--- src/rtl/pipe_cla_adder_pkg.sv ---
// cla_pkg: shared constants and lookahead helpers for pipe_cla_adder.
// Group width 16, max operand width 128, NG-level and 4-bit lookahead functions.
package cla_pkg;

  localparam int CLA_GROUP_W = 16;
  localparam int CLA_MAX_W   = 128;
  localparam int CLA_MAX_NG  = CLA_MAX_W / CLA_GROUP_W;

  // Carry vector c[0..NG] across groups. Unused upper groups are fed
  // with G=P=0, so the extra carries are 0 and get truncated by callers.
  function automatic logic [CLA_MAX_NG:0] cla_lookahead(
    input logic [CLA_MAX_NG-1:0] g,
    input logic [CLA_MAX_NG-1:0] p,
    input logic                  cin
  );
    logic [CLA_MAX_NG:0] c;
    c[0] = cin;
    for (int i = 0; i < CLA_MAX_NG; i++) begin
      c[i+1] = g[i] | (p[i] & c[i]);
    end
    return c;
  endfunction

  // Carries into positions 0..3 of a 4-wide lookahead block.
  function automatic logic [3:0] la4_carry(
    input logic [3:0] g,
    input logic [3:0] p,
    input logic       c0
  );
    logic [3:0] c;
    c[0] = c0;
    c[1] = g[0] | (p[0] & c0);
    c[2] = g[1] | (p[1] & g[0]) | (p[1] & p[0] & c0);
    c[3] = g[2] | (p[2] & g[1]) | (p[2] & p[1] & g[0])
         | (p[2] & p[1] & p[0] & c0);
    return c;
  endfunction

  // Block {generate, propagate} of a 4-wide lookahead block.
  function automatic logic [1:0] la4_gp(
    input logic [3:0] g,
    input logic [3:0] p
  );
    logic gg;
    gg = g[3] | (p[3] & g[2]) | (p[3] & p[2] & g[1])
       | (p[3] & p[2] & p[1] & g[0]);
    return {gg, &p};
  endfunction

endpackage

--- src/rtl/pipe_cla_adder_if.sv ---
// pipe_cla_adder_if: operand/result valid-ready bundle for pipe_cla_adder.
// master = producer/consumer side, slave = adder side; sub under PIPE_CLA_SUB_EN.
interface pipe_cla_adder_if #(
  parameter int WIDTH = 32
);

  logic             in_valid;
  logic             in_ready;
  logic [WIDTH-1:0] a;
  logic [WIDTH-1:0] b;
  logic             cin;
`ifdef PIPE_CLA_SUB_EN
  logic             sub;
`endif
  logic             out_valid;
  logic             out_ready;
  logic [WIDTH-1:0] sum;
  logic             cout;
  logic             ovf;

  modport master (
`ifdef PIPE_CLA_SUB_EN
    output sub,
`endif
    output in_valid, a, b, cin, out_ready,
    input  in_ready, out_valid, sum, cout, ovf
  );

  modport slave (
`ifdef PIPE_CLA_SUB_EN
    input  sub,
`endif
    input  in_valid, a, b, cin, out_ready,
    output in_ready, out_valid, sum, cout, ovf
  );

endinterface

--- src/rtl/pipe_cla_adder_group16.sv ---
// cla_group16: 16-bit CLA group, four 4-bit blocks plus a 4-bit generator.
// In a_i/b_i; out g_o/p_o, sum0_o/sum1_o (cin 0/1), msbc0_o/msbc1_o (carry into bit 15).
module cla_group16
  import cla_pkg::*;
(
  input  logic [15:0] a_i,
  input  logic [15:0] b_i,
  output logic        g_o,
  output logic        p_o,
  output logic [15:0] sum0_o,
  output logic [15:0] sum1_o,
  output logic        msbc0_o,
  output logic        msbc1_o
);

  logic [15:0] gb;
  logic [15:0] pb;
  logic [15:0] c0;
  logic [15:0] c1;
  logic [3:0]  bg;
  logic [3:0]  bp;
  logic [3:0]  bc0;
  logic [3:0]  bc1;

  always_comb begin
    gb = a_i & b_i;
    pb = a_i ^ b_i;
    bg = '0;
    bp = '0;
    c0 = '0;
    c1 = '0;
    for (int j = 0; j < 4; j++) begin
      {bg[j], bp[j]} = la4_gp(gb[4*j +: 4], pb[4*j +: 4]);
    end
    bc0 = la4_carry(bg, bp, 1'b0);
    bc1 = la4_carry(bg, bp, 1'b1);
    for (int j = 0; j < 4; j++) begin
      c0[4*j +: 4] = la4_carry(gb[4*j +: 4], pb[4*j +: 4], bc0[j]);
      c1[4*j +: 4] = la4_carry(gb[4*j +: 4], pb[4*j +: 4], bc1[j]);
    end
    {g_o, p_o} = la4_gp(bg, bp);
    sum0_o  = pb ^ c0;
    sum1_o  = pb ^ c1;
    msbc0_o = c0[15];
    msbc1_o = c1[15];
  end

endmodule

--- src/rtl/pipe_cla_adder.sv ---
// pipe_cla_adder: 2-stage pipelined carry-select CLA, 16-bit groups, valid/ready.
// Ports clk, rst (sync, high), bus (pipe_cla_adder_if.slave); PIPE_CLA_SUB_EN adds sub.
module pipe_cla_adder
  import cla_pkg::*;
#(
  parameter int WIDTH = 32
) (
  input logic            clk,
  input logic            rst,
  pipe_cla_adder_if.slave bus
);

  localparam int NG = WIDTH / CLA_GROUP_W;

  if ((WIDTH % CLA_GROUP_W) != 0 || WIDTH < CLA_GROUP_W
      || WIDTH > CLA_MAX_W) begin : g_bad_width
    $error("pipe_cla_adder: WIDTH must be a multiple of 16 in 16..128");
  end

  if ($bits(bus.a) != WIDTH) begin : g_bad_bus
    $error("pipe_cla_adder: bus WIDTH differs from adder WIDTH");
  end

  logic [WIDTH-1:0] b_eff;
  logic             cin_eff;

`ifdef PIPE_CLA_SUB_EN
  // Subtract as a + ~b + 1; cin is overridden.
  assign b_eff   = bus.sub ? ~bus.b : bus.b;
  assign cin_eff = bus.sub | bus.cin;
`else
  assign b_eff   = bus.b;
  assign cin_eff = bus.cin;
`endif

  logic [NG-1:0]    gg;
  logic [NG-1:0]    gp;
  logic [WIDTH-1:0] s0;
  logic [WIDTH-1:0] s1;
  logic [NG-1:0]    mc0;
  logic [NG-1:0]    mc1;

  for (genvar i = 0; i < NG; i++) begin : g_grp
    cla_group16 u_grp (
      .a_i     (bus.a[16*i +: 16]),
      .b_i     (b_eff[16*i +: 16]),
      .g_o     (gg[i]),
      .p_o     (gp[i]),
      .sum0_o  (s0[16*i +: 16]),
      .sum1_o  (s1[16*i +: 16]),
      .msbc0_o (mc0[i]),
      .msbc1_o (mc1[i])
    );
  end

  // Only the top group's MSB carries feed the overflow flag.
  logic unused_msbc;
  assign unused_msbc = ^{mc0, mc1};

  logic             v1_q,    v1_d;
  logic [NG-1:0]    g1_q,    g1_d;
  logic [NG-1:0]    p1_q,    p1_d;
  logic [WIDTH-1:0] s01_q,   s01_d;
  logic [WIDTH-1:0] s11_q,   s11_d;
  logic             mc01_q,  mc01_d;
  logic             mc11_q,  mc11_d;
  logic             cin1_q,  cin1_d;

  logic             v2_q,    v2_d;
  logic [WIDTH-1:0] sum_q,   sum_d;
  logic             cout_q,  cout_d;
  logic             ovf_q,   ovf_d;

  logic             s2_adv;
  logic             in_rdy;
  logic             s1_fire;
  logic             s2_load;

  assign s2_adv  = !v2_q || bus.out_ready;
  assign in_rdy  = !v1_q || s2_adv;
  assign s1_fire = bus.in_valid && in_rdy;
  assign s2_load = v1_q && s2_adv;

  logic [NG:0]      c;
  logic [WIDTH-1:0] sel;
  logic             msbc;

  always_comb begin
    c = (NG+1)'(cla_lookahead(CLA_MAX_NG'(g1_q), CLA_MAX_NG'(p1_q), cin1_q));
    sel = s01_q;
    for (int i = 0; i < NG; i++) begin
      if (c[i]) sel[16*i +: 16] = s11_q[16*i +: 16];
    end
    msbc = c[NG-1] ? mc11_q : mc01_q;
  end

  always_comb begin
    v1_d   = v1_q;
    g1_d   = g1_q;
    p1_d   = p1_q;
    s01_d  = s01_q;
    s11_d  = s11_q;
    mc01_d = mc01_q;
    mc11_d = mc11_q;
    cin1_d = cin1_q;
    v2_d   = v2_q;
    sum_d  = sum_q;
    cout_d = cout_q;
    ovf_d  = ovf_q;
    if (in_rdy) v1_d = bus.in_valid;
    if (s1_fire) begin
      g1_d   = gg;
      p1_d   = gp;
      s01_d  = s0;
      s11_d  = s1;
      mc01_d = mc0[NG-1];
      mc11_d = mc1[NG-1];
      cin1_d = cin_eff;
    end
    if (s2_adv) v2_d = v1_q;
    if (s2_load) begin
      sum_d  = sel;
      cout_d = c[NG];
      ovf_d  = msbc ^ c[NG];
    end
  end

  always_ff @(posedge clk) begin
    if (rst) begin
      v1_q   <= 1'b0;
      g1_q   <= '0;
      p1_q   <= '0;
      s01_q  <= '0;
      s11_q  <= '0;
      mc01_q <= 1'b0;
      mc11_q <= 1'b0;
      cin1_q <= 1'b0;
      v2_q   <= 1'b0;
      sum_q  <= '0;
      cout_q <= 1'b0;
      ovf_q  <= 1'b0;
    end else begin
      v1_q   <= v1_d;
      g1_q   <= g1_d;
      p1_q   <= p1_d;
      s01_q  <= s01_d;
      s11_q  <= s11_d;
      mc01_q <= mc01_d;
      mc11_q <= mc11_d;
      cin1_q <= cin1_d;
      v2_q   <= v2_d;
      sum_q  <= sum_d;
      cout_q <= cout_d;
      ovf_q  <= ovf_d;
    end
  end

  assign bus.in_ready  = in_rdy;
  assign bus.out_valid = v2_q;
  assign bus.sum       = sum_q;
  assign bus.cout      = cout_q;
  assign bus.ovf       = ovf_q;

endmodule

--- src/flat_wrapper.sv ---
// flat-port wrapper written by rule: the top's interface ports become plain ports
module pipe_cla_adder_flat import cla_pkg::*;
#(
  parameter int WIDTH = 32
)
  (clk, rst, bus_in_valid, bus_a, bus_b, bus_cin, bus_out_ready, bus_in_ready, bus_out_valid, bus_sum, bus_cout, bus_ovf);
  pipe_cla_adder_if #(.WIDTH(WIDTH)) bus_i ();
  input logic clk;
  input logic rst;
  input wire logic [$bits(bus_i.in_valid)-1:0] bus_in_valid;
  input wire logic [$bits(bus_i.a)-1:0] bus_a;
  input wire logic [$bits(bus_i.b)-1:0] bus_b;
  input wire logic [$bits(bus_i.cin)-1:0] bus_cin;
  input wire logic [$bits(bus_i.out_ready)-1:0] bus_out_ready;
  output wire logic [$bits(bus_i.in_ready)-1:0] bus_in_ready;
  output wire logic [$bits(bus_i.out_valid)-1:0] bus_out_valid;
  output wire logic [$bits(bus_i.sum)-1:0] bus_sum;
  output wire logic [$bits(bus_i.cout)-1:0] bus_cout;
  output wire logic [$bits(bus_i.ovf)-1:0] bus_ovf;
  assign bus_i.in_valid = bus_in_valid;
  assign bus_i.a = bus_a;
  assign bus_i.b = bus_b;
  assign bus_i.cin = bus_cin;
  assign bus_i.out_ready = bus_out_ready;
  assign bus_in_ready = bus_i.in_ready;
  assign bus_out_valid = bus_i.out_valid;
  assign bus_sum = bus_i.sum;
  assign bus_cout = bus_i.cout;
  assign bus_ovf = bus_i.ovf;
  pipe_cla_adder #(.WIDTH(WIDTH)) u_core (.clk(clk), .rst(rst), .bus(bus_i));
endmodule
--- config.mk ---
export PLATFORM = asap7
export DESIGN_NAME = pipe_cla_adder_flat
export DESIGN_NICKNAME = d
export VERILOG_FILES = /design/src/rtl/pipe_cla_adder_pkg.sv /design/src/rtl/pipe_cla_adder_if.sv /design/src/rtl/pipe_cla_adder_group16.sv /design/src/rtl/pipe_cla_adder.sv /design/src/flat_wrapper.sv
export SDC_FILE = /design/constraint.sdc
export NUM_CORES = 1
export LEC_CHECK = 0
export BUFFER_PORTS_ARGS = -buffer_cell BUFx4_ASAP7_75t_R
export CAP_MARGIN = 20
export CORE_UTILIZATION = 60
export CORNER = WC
export CTS_BUF_LIST = BUFx8_ASAP7_75t_R
export DETAILED_ROUTE_END_ITERATION = 7
export PLACE_DENSITY = 0.84
export REMOVE_ABC_BUFFERS = 1
export SKIP_LAST_GASP = 1
export SYNTH_ARGS = -nofsm -noshare
export SYNTH_HDL_FRONTEND = slang
export SYNTH_HIERARCHICAL = 1
export SYNTH_MINIMUM_KEEP_SIZE = 0
export SYNTH_SLANG_ARGS = --single-unit
--- constraint.sdc ---
# times in ps, capacitances in fF
create_clock -name clk -period 557 [get_ports clk]
set_clock_uncertainty 10 [all_clocks]
set_input_delay 27.85 -clock clk [delete_from_list [all_inputs] [get_ports clk]]
set_output_delay 27.85 -clock clk [all_outputs]
set_load 10 [all_outputs]
==> impl_table.tex, run 1 <==
\begin{tabular}{lr}
\hline
Metric & Value \\
\hline
\multicolumn{2}{l}{\textbf{Die}} \\
\quad Vertical die dimension & 15.4 um \\
\quad Effective utilization at floorplan & 60.8\% \\
\quad Row cnt & 49 \\
\quad Die Wd & 15.4 um \\
\quad Area enclosed by the die boundary & 236 um\^{}2 \\
\quad Number of ports placed on the die boundary & 105 \\
\quad Core area & 176 um\^{}2 \\
\multicolumn{2}{l}{\textbf{Timing}} \\
\quad Final critical-path required period & 452 ps \\
\quad Final number of max-transition violations & 0 \\
\quad Worst Tran Pin Value & 240 ps \\
\quad Hold Vio Cnt, Final & 0 \\
\quad Final sum of negative setup slack & 0 ps \\
\quad Unrepaired setup endpoints after global routing & no \\
\quad Slew margin rel. & 25.0\% \\
\quad Smallest setup slack after layout & 105 ps \\
\quad Number of endpoints failing setup at the final stage & 0 \\
\quad WHS & 1.83 ps \\
\quad Peak Freq & 2210 MHz \\
\quad Final period util & 81.1\% \\
\multicolumn{2}{l}{\textbf{Place}} \\
\quad Cell Area, Placed & 110 um\^{}2 \\
\quad Number of port buffers & 104 \\
\quad Detail Placement HPWL & 1.35 mm \\
\quad Final Wtd Congestion & 0.553 \\
\quad Post-Place Worst Slack & 24.3 ps \\
\multicolumn{2}{l}{\textbf{Min path}} \\
\quad Path type of the worst min-delay path & primary input to flop \\
\multicolumn{2}{l}{\textbf{Logic synthesis}} \\
\quad Distinct cell type count after synthesis & 37 \\
\quad Total of warnings raised by yosys & 35 \\
\quad Ys flop type & DFFHQNx1 \\
\quad Synth Register Bits & 107 \\
\quad Number of standard cells after synthesis & 803 \\
\quad Top cells by area, synth & DFFHQNx1 (29\%), OA211x2 (12\%), XOR2x2 (6.9\%) \\
\quad Async set or reset register ratio after synthesis & 0\% \\
\quad Most frequent cells after synthesis & DFFHQNx1 (107), OA211x2 (107), BUFx2 (80) \\
\quad Dominant cell type by area after synthesis & DFFHQNx1 \\
\quad Mean instance size in the synthesized netlist & 0.134 um\^{}2 \\
\quad Cell area after synthesis & 107 um\^{}2 \\
\quad Proportion of synthesized chip area in sequential cells & 29.1\% \\
\quad Share of Yosys cell area claimed by the top area cell type & 29.1\% \\
\multicolumn{2}{l}{\textbf{Clock network}} \\
\quad TritonCTS buffer count & 9 \\
\quad Clock transition time at the flip-flop clock pins of the worst setup and hold paths & 29 ps \\
\quad Post-CTS sizing & 0 \\
\quad Clock Latency Late Sink & 78 ps \\
\quad Clock Path Buffers & 2 \\
\quad Number of clock sinks & 107 \\
\quad Post-CTS setup buffer count & 0 \\
\quad Library cell used as clock root buffer & BUFx8 \\
\quad H-Tree Depth & 3 \\
\quad TritonCTS clock tree & built \\
\multicolumn{2}{l}{\textbf{Power}} \\
\quad Proportion of power drawn by flip-flops and latches & 43.8\% \\
\quad Total power per unit cell area & 4320 nW/um\^{}2 \\
\quad Switching power of the nets & 0.150 mW \\
\quad Switching share of total power & 31.0\% \\
\quad Internal power summed over all cells & 0.333 mW \\
\quad Leak & 1250 nW \\
\quad Clock network fraction of total power & 21.7\% \\
\quad Logic pwr share & 34.6\% \\
\quad IR drop worst, VDD & 1520 uV \\
\multicolumn{2}{l}{\textbf{Setup path}} \\
\quad Cell-by-cell trace of the critical path & OR3x1 -> NAND2x2 -> BUFx5 -> NAND2x1 -> OA211x2 \\
\quad Arrival time at the worst endpoint & 516 ps \\
\quad Critical Path Max Stage Delay & 98 ps \\
\quad CP Class & flop to flop \\
\quad Critical path capture point type & flop \\
\quad Largest fanout of any net on the critical path & 44 \\
\quad Highest-delay cell along the critical path & DFFHQNx1 \\
\quad Launching element type of the critical path & flop \\
\quad Data required, critical path & 621 ps \\
\multicolumn{2}{l}{\textbf{GRT}} \\
\quad First-pass GRT wire length & 2.92 mm \\
\quad Vias in the first global route & 6535 \\
\quad Pin count of the biggest net entering global routing & 50 \\
\quad Total Routing Usage GR & 9.42\% \\
\quad Leftover overflow at the end of global routing & 0 \\
\multicolumn{2}{l}{\textbf{Flow run}} \\
\quad Max Cap Viol & 0 \\
\multicolumn{2}{l}{\textbf{Detailed routing}} \\
\quad Number of vias per cell & 7.35 \\
\quad M2 WL & 634 um \\
\quad Drc violations & 0 \\
\quad Wire length reported by the detailed router & 1.78 mm \\
\quad First-pass iteration count of the detailed router & 4 \\
\quad M4 Routed Length & 150 um \\
\quad Remaining antenna violation count after routing & 0 \\
\quad Total number of vias & 6707 \\
\quad M3 Routed Length & 923 um \\
\quad DR WL/cell & 1.95 um \\
\quad Starting DRT DRC Count & 187 \\
\multicolumn{2}{l}{\textbf{Run status}} \\
\quad Status & completed \\
\multicolumn{2}{l}{\textbf{Finish}} \\
\quad Fill count & 866 \\
\quad Number of antenna cells inserted & 0 \\
\quad Ratio of cells with drive above 1 in the final layout & 50.4\% \\
\quad P\&R area growth vs syn & 4.60\% \\
\quad Finished layout cell area & 112 um\^{}2 \\
\quad \# nets final & 893 \\
\hline
\end{tabular}
==> final timing paths <==
check | from | end | slack (ps) | cells after the start
worst max-delay path | u_core/v1_q$_SDFFE_PP0P_ | u_core/s01_q[17]$_SDFFE_PP0P_ | 105 | 5
worst min-delay path | rst | u_core/bus.sum[8]$_SDFFE_PP0P_ | 2 | 3
worst max register to register | u_core/v1_q$_SDFFE_PP0P_ | u_core/s01_q[17]$_SDFFE_PP0P_ | 105 | 5
worst min register to register | u_core/bus.sum[17]$_SDFFE_PP0P_ | u_core/bus.sum[17]$_SDFFE_PP0P_ | 75 | 1
==> kinds of logic (layout without fill, tap and decap cells) <==
kind of cell,count (synthesis),count (layout),synth area share (%)
simple gates,177,177,15.0
compound gates,218,218,25.6
fa+ha+maj,34,34,5.11
buf+inv,191,203,13.8
xor+xnor,76,76,11.4
flops,107,107,29.1
==> cell type report <==
type                       instances  area [um^2]  share of cell area (%)
timing repair buffer             118         11.8                    10.5
clock buffer                       9         1.57                    1.40
tap                               98         2.86                    2.55
inverter                          69         3.03                    2.70
clock inverter                     7        0.437                   0.390
sequential                       107         31.2                    27.8
multi-input combinational        505         61.2                    54.6
==> power groups by stage <==
stage,logic (mW),clock network (mW),registers [mW]
floorplan,0.134,0,0.217
global placement,0.165,0,0.218
detailed placement,0.167,0,0.218
CTS,0.168,0.105,0.212
global route,0.175,0.110,0.213
finish,0.168,0.105,0.212
==> state kept, by name, summed over array words and instances (netlist names) <==
signal                flops
u_core/bus.sum           32
u_core/s01_q             32
u_core/s11_q             32
u_core/g1_q               2
u_core/p1_q               2
u_core/bus.cout           1
u_core/bus.out_valid      1
u_core/bus.ovf            1
u_core/cin1_q             1
u_core/mc01_q             1
u_core/mc11_q             1
u_core/v1_q               1
==> cells in the final DEF (no fill, tap or decap), drive strengths merged, types with 13 or more instances in the layout <==
| master | count |
|---|---|
| AND2 | 16 |
| AO21 | 30 |
| AO221 | 15 |
| AOI211 | 34 |
| BUF | 127 |
| DFFHQN | 107 |
| FA | 14 |
| INV | 76 |
| MAJ | 20 |
| NAND2 | 80 |
| NOR2 | 13 |
| OA211 | 107 |
| OR2 | 39 |
| XNOR2 | 26 |
| XOR2 | 50 |
==> repair_timing <==
item | in CTS | in global routing
hold buffers | 4 | 0
hold endpoints to repair | 9 | 0
setup endpoints to repair | 0 | 0
==> through the flow <==
stage / total power [mW] / util (%) / cells
after floorplan: 0.351 / - / 681
after global placement: 0.382 / 62.2 / 893
after detailed placement: 0.385 / 62.2 / 893
after CTS: 0.485 / 63.6 / 913
after global routing: 0.498 / 63.6 / 913
final: 0.485 / 63.6 / 913
==> critical path: cells and delay by family (launching register included) <==
kind	cells	cell delay [ps]
and+or+nand+nor	3	167
DFF	1	98
buffers and inverters	1	96
AOI/OAI and AO/OA	1	58
==> layer usage <==
layer | global-route usage [%] | share of wire [%] | up-vias
M7 | 0 | 0 | -
M5 | 2.76 | 4.0 | 0
M3 | 20.1 | 52 | 338
M6 | 0 | 0 | 0
M4 | 2.28 | 8.4 | 76
M1 | - | - | 2676
M2 | 20.5 | 36 | 3617
Power figures use the tool's default switching activity.
==> inputs of run 2 (changes only) <==
==> constraint.sdc (replaced) <==
# times in ps, capacitances in fF
create_clock -name clk -period 448 [get_ports clk]
set_clock_uncertainty 10 [all_clocks]
set_input_delay 22.4 -clock clk [delete_from_list [all_inputs] [get_ports clk]]
set_output_delay 22.4 -clock clk [all_outputs]
set_load 10 [all_outputs]
==> run 2 against run 1 <==
Effect of this change: die area unchanged; global-route usage is 0.47 points higher; routed wire length increased by 4.7%; worst setup slack got worse by 81 ps; register-to-register slack lost 61 ps; cell count up 8.5%; sequential share of layout area down 1.4 points; clock power is 29% higher; combinational power up 32%; largest cell class unchanged.
==> impl_table.tex, run 2 (same netlist as run 1, synthesis figures left out) <==
\begin{tabular}{lr}
\hline
Metric & Value \\
\hline
\multicolumn{2}{l}{\textbf{Run status}} \\
\quad Status & completed \\
\multicolumn{2}{l}{\textbf{Clock network}} \\
\quad Library cell used as clock root buffer & BUFx8 \\
\quad TritonCTS clock tree & built \\
\quad TritonCTS buffer count & 9 (unchanged) \\
\quad Number of clock sinks & 107 (unchanged) \\
\quad Clock transition time at the flip-flop clock pins of the worst setup and hold paths & 30 ps (about the same) \\
\quad Post-CTS setup buffer count & 0 (unchanged) \\
\quad H-Tree Depth & 3 (unchanged) \\
\quad Clock Latency Late Sink & 80 ps (+2 ps) \\
\quad Clock Path Buffers & 2 (unchanged) \\
\multicolumn{2}{l}{\textbf{Die}} \\
\quad Die Wd & 15.4 um (unchanged) \\
\quad Effective utilization at floorplan & 60.8\% (unchanged) \\
\quad Vertical die dimension & 15.4 um (unchanged) \\
\quad Core area & 176 um\^{}2 (unchanged) \\
\quad Area enclosed by the die boundary & 236 um\^{}2 (unchanged) \\
\quad Row cnt & 49 (unchanged) \\
\quad Number of ports placed on the die boundary & 105 (unchanged) \\
\multicolumn{2}{l}{\textbf{Timing}} \\
\quad Slew margin rel. & 43.1\% (+18 points) \\
\quad Final number of max-transition violations & 0 (unchanged) \\
\quad WHS & 16.5 ps (+14.7 ps) \\
\quad Peak Freq & 2360 MHz \\
\quad Hold Vio Cnt, Final & 0 (unchanged) \\
\quad Unrepaired setup endpoints after global routing & no \\
\quad Number of endpoints failing setup at the final stage & 0 (unchanged) \\
\quad Final period util & 94.7\% \\
\quad Worst Tran Pin Value & 182 ps (-57.7 ps) \\
\quad Final critical-path required period & 424 ps \\
\multicolumn{2}{l}{\textbf{GRT}} \\
\quad Vias in the first global route & 6884 (+5.3\%) \\
\quad First-pass GRT wire length & 3.08 mm (+5.5\%) \\
\quad Leftover overflow at the end of global routing & 0 (unchanged) \\
\quad Pin count of the biggest net entering global routing & 53 (+6.0\%) \\
\quad Total Routing Usage GR & 9.89\% (+0.47 points) \\
\multicolumn{2}{l}{\textbf{Min path}} \\
\quad HP Start & bus\_out\_ready \\
\quad Path type of the worst min-delay path & primary input to flop \\
\multicolumn{2}{l}{\textbf{Flow run}} \\
\quad Max Cap Viol & 0 (unchanged) \\
\multicolumn{2}{l}{\textbf{Setup path}} \\
\quad Gate family responsible for the most delay along the worst path & compound AO/OA/AOI/OAI gates \\
\quad Cell-by-cell trace of the critical path & BUFx4 -> AND2x2 -> FAx1 -> INVx1 -> AO21x1 -> AO22x1 -> AO221x1 -> INVx1 -> FAx1 -> XNOR2x2 -> OA211x2 \\
\quad Launching element type of the critical path & primary input \\
\quad CP Class & primary input to flop \\
\quad Arrival time at the worst endpoint & 471 ps (-45 ps) \\
\quad Data required, critical path & 495 ps (-126 ps) \\
\quad Largest fanout of any net on the critical path & 4 (-91\%) \\
\quad Worst Setup SP & bus\_a[0] \\
\quad Critical Path Max Stage Delay & 65 ps (-33 ps) \\
\quad Critical path capture point type & flop \\
\quad RR Startpoint & u\_core/v1\_q\$\_SDFFE\_PP0P\_ \\
\quad Highest-delay cell along the critical path & AO221x1 \\
\quad Buf+Inv Stages, Crit Path & 3 (+2) \\
\multicolumn{2}{l}{\textbf{Place}} \\
\quad Final Wtd Congestion & 0.573 (+3.7\%) \\
\quad Detail Placement HPWL & 1.42 mm (+5.3\%) \\
\quad Number of port buffers & 104 (unchanged) \\
\multicolumn{2}{l}{\textbf{Power}} \\
\quad Clock network fraction of total power & 21.8\% (about the same) \\
\quad PnR Total Power & 0.620 mW (+28\%) \\
\quad Proportion of power drawn by flip-flops and latches & 42.5\% (-1.3 points) \\
\quad IR drop worst, VDD & 1920 uV (+27\%) \\
\quad Switching power of the nets & 0.193 mW (+29\%) \\
\quad Logic pwr share & 35.7\% (+1.1 points) \\
\quad Total power per unit cell area & 5250 nW/um\^{}2 (+21\%) \\
\quad Internal power summed over all cells & 0.426 mW (+28\%) \\
\quad Leak & 1340 nW (+7.5\%) \\
\quad Switching share of total power & 31.2\% (+0.21 points) \\
\multicolumn{2}{l}{\textbf{Finish}} \\
\quad Commonest cells after routing, fill and taps aside & OA211x2 (107), DFFHQNx1 (107), BUFx4 (104), BUFx2 (84), NAND2x1 (79) \\
\quad \# nets final & 971 (+8.7\%) \\
\quad Area taken by flip-flops and latches & 31.2 um\^{}2 (unchanged) \\
\quad Fill count & 844 (-2.5\%) \\
\quad Ratio of cells with drive above 1 in the final layout & 54.9\% (+4.4 points) \\
\quad Area used by multi-input combinational logic & 61.2 um\^{}2 (unchanged) \\
\quad Number of antenna cells inserted & 0 (unchanged) \\
\quad P\&R area growth vs syn & 10.2\% \\
\multicolumn{2}{l}{\textbf{Detailed routing}} \\
\quad First-pass iteration count of the detailed router & 4 (unchanged) \\
\quad Remaining antenna violation count after routing & 0 (unchanged) \\
\quad Starting DRT DRC Count & 216 (+16\%) \\
\quad Total number of vias & 7157 (+6.7\%) \\
\quad Number of vias per cell & 7.22 (-1.7\%) \\
\quad DR WL/cell & 1.88 um (-3.5\%) \\
\quad Drc violations & 0 (unchanged) \\
\quad Wire length reported by the detailed router & 1.86 mm (+4.7\%) \\
\hline
\end{tabular}
-- run 2: cell count changes in the layout (fill, tap and decap cells not counted), sizes merged --
| cell | delta |
|---|---|
| BUF | +78 |
-- run 2: metrics by stage --
step                      utilization, %  setup TNS, ps  std cells  instance area, um^2  setup slack [ps]
after global placement              65.6          -1441        971                  116             -51.1
final                               66.9              0        991                  118              24.0
after global routing                66.9              0        991                  118              12.1
after CTS                           66.9              0        991                  118              29.7
after detailed placement            65.6          -1727        971                  116             -58.5
after floorplan                        -         -21526        681                 95.4              -303
-- run 2: cell type report --
class                           count  area share (%)
Clock buffer                        9            1.33
Tap cell                           98            2.42
Timing Repair Buffer              196            15.0
Clock inverter                      7           0.457
Multi-Input combinational cell    505            51.8
Inverter                           69            2.57
Sequential cell                   107            26.4
-- run 2: routing by layer --
metal  routed length [um]  GRT usage (%)  vias up  part of all wire [%]
M3                    947           20.8      367                    51
M6                      0              0        0                     0
M7                      0              0        -                     0
M5                     76           3.22        0                   4.1
M1                      -              -     2830                     -
M2                    691           21.8     3876                    37
M4                    149           1.98       84                   8.0
-- run 2: worst register-to-register path, stage delays in order, from the launching register on --
cell	delay [ps]
DFFHQNx1	99
OR3x1	77
NAND2x2	42
BUFx6f	69
NAND2x1	44
OA211x2	58
-- run 2: power groups by stage --
stage / clock network, mW / registers, mW / logic [mW]
2_1_floorplan: 0 / 0.269 / 0.166
3_3_place_gp: 0 / 0.270 / 0.217
3_5_place_dp: 0 / 0.271 / 0.221
4_1_cts: 0.136 / 0.263 / 0.222
5_1_grt: 0.142 / 0.264 / 0.231
6_report: 0.135 / 0.263 / 0.222
-- run 2: final timing paths --
kind | to | depth (start not counted) | slack, ps
worst max register to register | u_core/s01_q[11]$_SDFFE_PP0P_ | 5 | 44
worst max-delay path | u_core/s01_q[13]$_SDFFE_PP0P_ | 11 | 24
worst min-delay path | u_core/bus.out_valid$_SDFFE_PP0P_ | 4 | 17
worst min register to register | u_core/bus.sum[21]$_SDFFE_PP0P_ | 1 | 76
-- run 2: repair_timing --
item	CTS	global route
resized for setup	0	0
hold buffers	4	0
hold endpoints to repair	3	0
==> inputs of run 3 (changes only) <==
==> constraint.sdc (replaced) <==
# times in ps, capacitances in fF
create_clock -name clk -period 400 [get_ports clk]
set_clock_uncertainty 10 [all_clocks]
set_input_delay 20 -clock clk [delete_from_list [all_inputs] [get_ports clk]]
set_output_delay 20 -clock clk [all_outputs]
set_load 10 [all_outputs]
==> run 3 against run 2 <==
Effect of this change: final area is 1.6% higher; critical path depth unchanged; via count grew 1.1%; first-iteration DRC count decreased by 7.9%; combinational power grew 14%; largest cell class unchanged.
==> impl_table.tex, run 3 (same netlist as run 1, synthesis figures left out) <==
\begin{tabular}{lr}
\hline
Metric & Value \\
\hline
\multicolumn{2}{l}{\textbf{Run status}} \\
\quad Status & completed \\
\multicolumn{2}{l}{\textbf{Die}} \\
\quad Core area & 176 um\^{}2 (unchanged) \\
\quad Area enclosed by the die boundary & 236 um\^{}2 (unchanged) \\
\quad Vertical die dimension & 15.4 um (unchanged) \\
\quad Die Wd & 15.4 um (unchanged) \\
\quad Row cnt & 49 (unchanged) \\
\quad Number of ports placed on the die boundary & 105 (unchanged) \\
\quad Effective utilization at floorplan & 60.8\% (unchanged) \\
\multicolumn{2}{l}{\textbf{Power}} \\
\quad Leak & 1370 nW (+2.2\%) \\
\quad IR drop worst, VDD & 3030 uV (+58\%) \\
\quad Total power per unit cell area & 5900 nW/um\^{}2 (+12\%) \\
\multicolumn{2}{l}{\textbf{Detailed routing}} \\
\quad Wire length reported by the detailed router & 1.87 mm (+0.32\%) \\
\quad Starting DRT DRC Count & 199 (-7.9\%) \\
\quad First-pass iteration count of the detailed router & 4 (unchanged) \\
\quad DR WL/cell & 1.86 um (-0.88\%) \\
\quad Remaining antenna violation count after routing & 0 (unchanged) \\
\quad Drc violations & 0 (unchanged) \\
\quad Total number of vias & 7236 (+1.1\%) \\
\quad Number of vias per cell & 7.21 (-0.11\%) \\
\multicolumn{2}{l}{\textbf{Setup path}} \\
\quad Largest fanout of any net on the critical path & 5 (+1) \\
\quad Arrival time at the worst endpoint & 451 ps (-20 ps) \\
\quad Critical path capture point type & flop \\
\quad Cell-by-cell trace of the critical path & BUFx4f -> AND2x4 -> FAx1 -> INVx1 -> AO21x1 -> AO22x2 -> AO211x2 -> BUFx6f -> OR4x1 -> AND5x1 -> OA211x2 \\
\quad Launching element type of the critical path & primary input \\
\quad Buf+Inv Stages, Crit Path & 3 (unchanged) \\
\quad Data required, critical path & 462 ps (-33 ps) \\
\quad CP Class & primary input to flop \\
\quad Gate family responsible for the most delay along the worst path & compound AO/OA/AOI/OAI gates \\
\quad Highest-delay cell along the critical path & OR4x1 \\
\quad Critical Path Max Stage Delay & 53 ps (-12 ps) \\
\multicolumn{2}{l}{\textbf{Clock network}} \\
\quad Clock Path Buffers & 2 (unchanged) \\
\quad TritonCTS buffer count & 9 (unchanged) \\
\quad Clock Latency Late Sink & 81 ps (about the same) \\
\quad Clock transition time at the flip-flop clock pins of the worst setup and hold paths & 29 ps (about the same) \\
\quad Number of clock sinks & 107 (unchanged) \\
\quad H-Tree Depth & 3 (unchanged) \\
\quad Library cell used as clock root buffer & BUFx8 \\
\quad TritonCTS clock tree & built \\
\multicolumn{2}{l}{\textbf{Timing}} \\
\quad Final period util & 97.3\% \\
\quad Hold Vio Cnt, Final & 0 (unchanged) \\
\quad Unrepaired setup endpoints after global routing & no \\
\quad Final number of max-transition violations & 0 (unchanged) \\
\quad Final critical-path required period & 389 ps \\
\quad Slew margin rel. & 33.9\% (-9.1 points) \\
\quad Number of endpoints failing setup at the final stage & 0 (unchanged) \\
\quad Peak Freq & 2570 MHz \\
\quad Worst Tran Pin Value & 211 ps (+29.2 ps) \\
\multicolumn{2}{l}{\textbf{Finish}} \\
\quad Non-filler cells in the finished layout & 1003 (+1.2\%) \\
\quad Commonest cells after routing, fill and taps aside & OA211x2 (107), DFFHQNx1 (107), BUFx4 (100), BUFx2 (92), NAND2x1 (79) \\
\quad \# nets final & 983 (+1.2\%) \\
\quad Ratio of cells with drive above 1 in the final layout & 56.1\% (+1.3 points) \\
\quad Finished layout cell area & 120 um\^{}2 (+1.6\%) \\
\quad Number of antenna cells inserted & 0 (unchanged) \\
\quad P\&R area growth vs syn & 11.9\% \\
\multicolumn{2}{l}{\textbf{Place}} \\
\quad Detail Placement HPWL & 1.42 mm (+0.18\%) \\
\quad Final Wtd Congestion & 0.567 (-1.1\%) \\
\quad Total placed cells including tap cells & 980 (+0.93\%) \\
\quad Cell Area, Placed & 116 um\^{}2 (+0.59\%) \\
\quad Number of port buffers & 104 (unchanged) \\
\multicolumn{2}{l}{\textbf{GRT}} \\
\quad Vias in the first global route & 6885 (+0.015\%) \\
\quad First-pass GRT wire length & 3.03 mm (-1.8\%) \\
\quad Leftover overflow at the end of global routing & 0 (unchanged) \\
\quad Total Routing Usage GR & 9.64\% (-0.24 points) \\
\quad Pin count of the biggest net entering global routing & 49 (-7.5\%) \\
\multicolumn{2}{l}{\textbf{Min path}} \\
\quad Path type of the worst min-delay path & primary input to flop \\
\multicolumn{2}{l}{\textbf{Flow run}} \\
\quad Max Cap Viol & 0 (unchanged) \\
\hline
\end{tabular}
run 3: cell type report:
cell class / instances / area [um^2]
Clock buffer: 10 / 1.75
Clock inverter: 6 / 0.991
Fill cell: 848 / 56.5
Inverter: 69 / 3.06
Multi-Input combinational cell: 505 / 61.4
Sequential cell: 107 / 31.2
Tap cell: 98 / 2.86
Timing Repair Buffer: 208 / 18.7
run 3: path summary, 6_finish.rpt:
check	start	end	slack, ps	depth (start not counted)
worst max-delay path	bus_b[0]	u_core/s11_q[14]$_SDFFE_PP0P_	11	11
worst min-delay path	bus_in_valid	u_core/v1_q$_SDFFE_PP0P_	5	4
worst max register to register	u_core/bus.out_valid$_SDFFE_PP0P_	u_core/s01_q[13]$_SDFFE_PP0P_	24	5
worst min register to register	u_core/bus.sum[0]$_SDFFE_PP0P_	u_core/bus.sum[0]$_SDFFE_PP0P_	75	1
run 3: metrics by stage:
| step | util, % | setup TNS, ps | hold slack (ps) | power [mW] | setup WS [ps] |
|---|---|---|---|---|---|
| 6_report | 68.0 | 0 | 4.73 | 0.708 | 10.8 |
| 3_3_place_gp | 66.0 | -3642 | 62.8 | 0.547 | -96.4 |
| 4_1_cts | 67.8 | 0 | 3.83 | 0.708 | 0.921 |
| 3_5_place_dp | 66.0 | -3996 | 66.2 | 0.551 | -106 |
| 2_1_floorplan | - | -24934 | 1.32 | 0.488 | -351 |
| 5_1_grt | 68.0 | 0 | 1.65 | 0.727 | 2.83 |
run 3: worst min-delay path: stages:
cell	delay, ps
BUFx2	23
BUFx4	41
INVx1	17
AOI21x1	15
run 3: power breakdown:
| part | total, mW | switching, mW | internal (mW) |
|---|---|---|---|
| logic | 0.252 | 0.117 | 0.134 |
| registers | 0.295 | 0.0152 | 0.279 |
| clock network | 0.162 | 0.0883 | 0.0737 |
| total | 0.708 | 0.220 | 0.487 |
run 3: repair_timing:
| action | 4_1_cts | 5_1_grt |
|---|---|---|
| resized for setup | 7 | 5 |
| endpoints found under the hold margin | 3 | 0 |
| setup buffers | 2 | 2 |
| hold buffers | 3 | 0 |
| pin swaps | 10 | 7 |
| setup endpoints to repair | 20 | 9 |
| cloned | 0 | 0 |
run 3: layer usage:
| layer | vias up | routed length, um | global-route usage [%] |
|---|---|---|---|
| M7 | - | 0 | 0 |
| M6 | 0 | 0 | 0 |
| M5 | 0 | 69 | 2.82 |
| M4 | 90 | 149 | 2.39 |
| M3 | 367 | 953 | 20.4 |
| M2 | 3926 | 699 | 21.1 |
| M1 | 2853 | - | - |
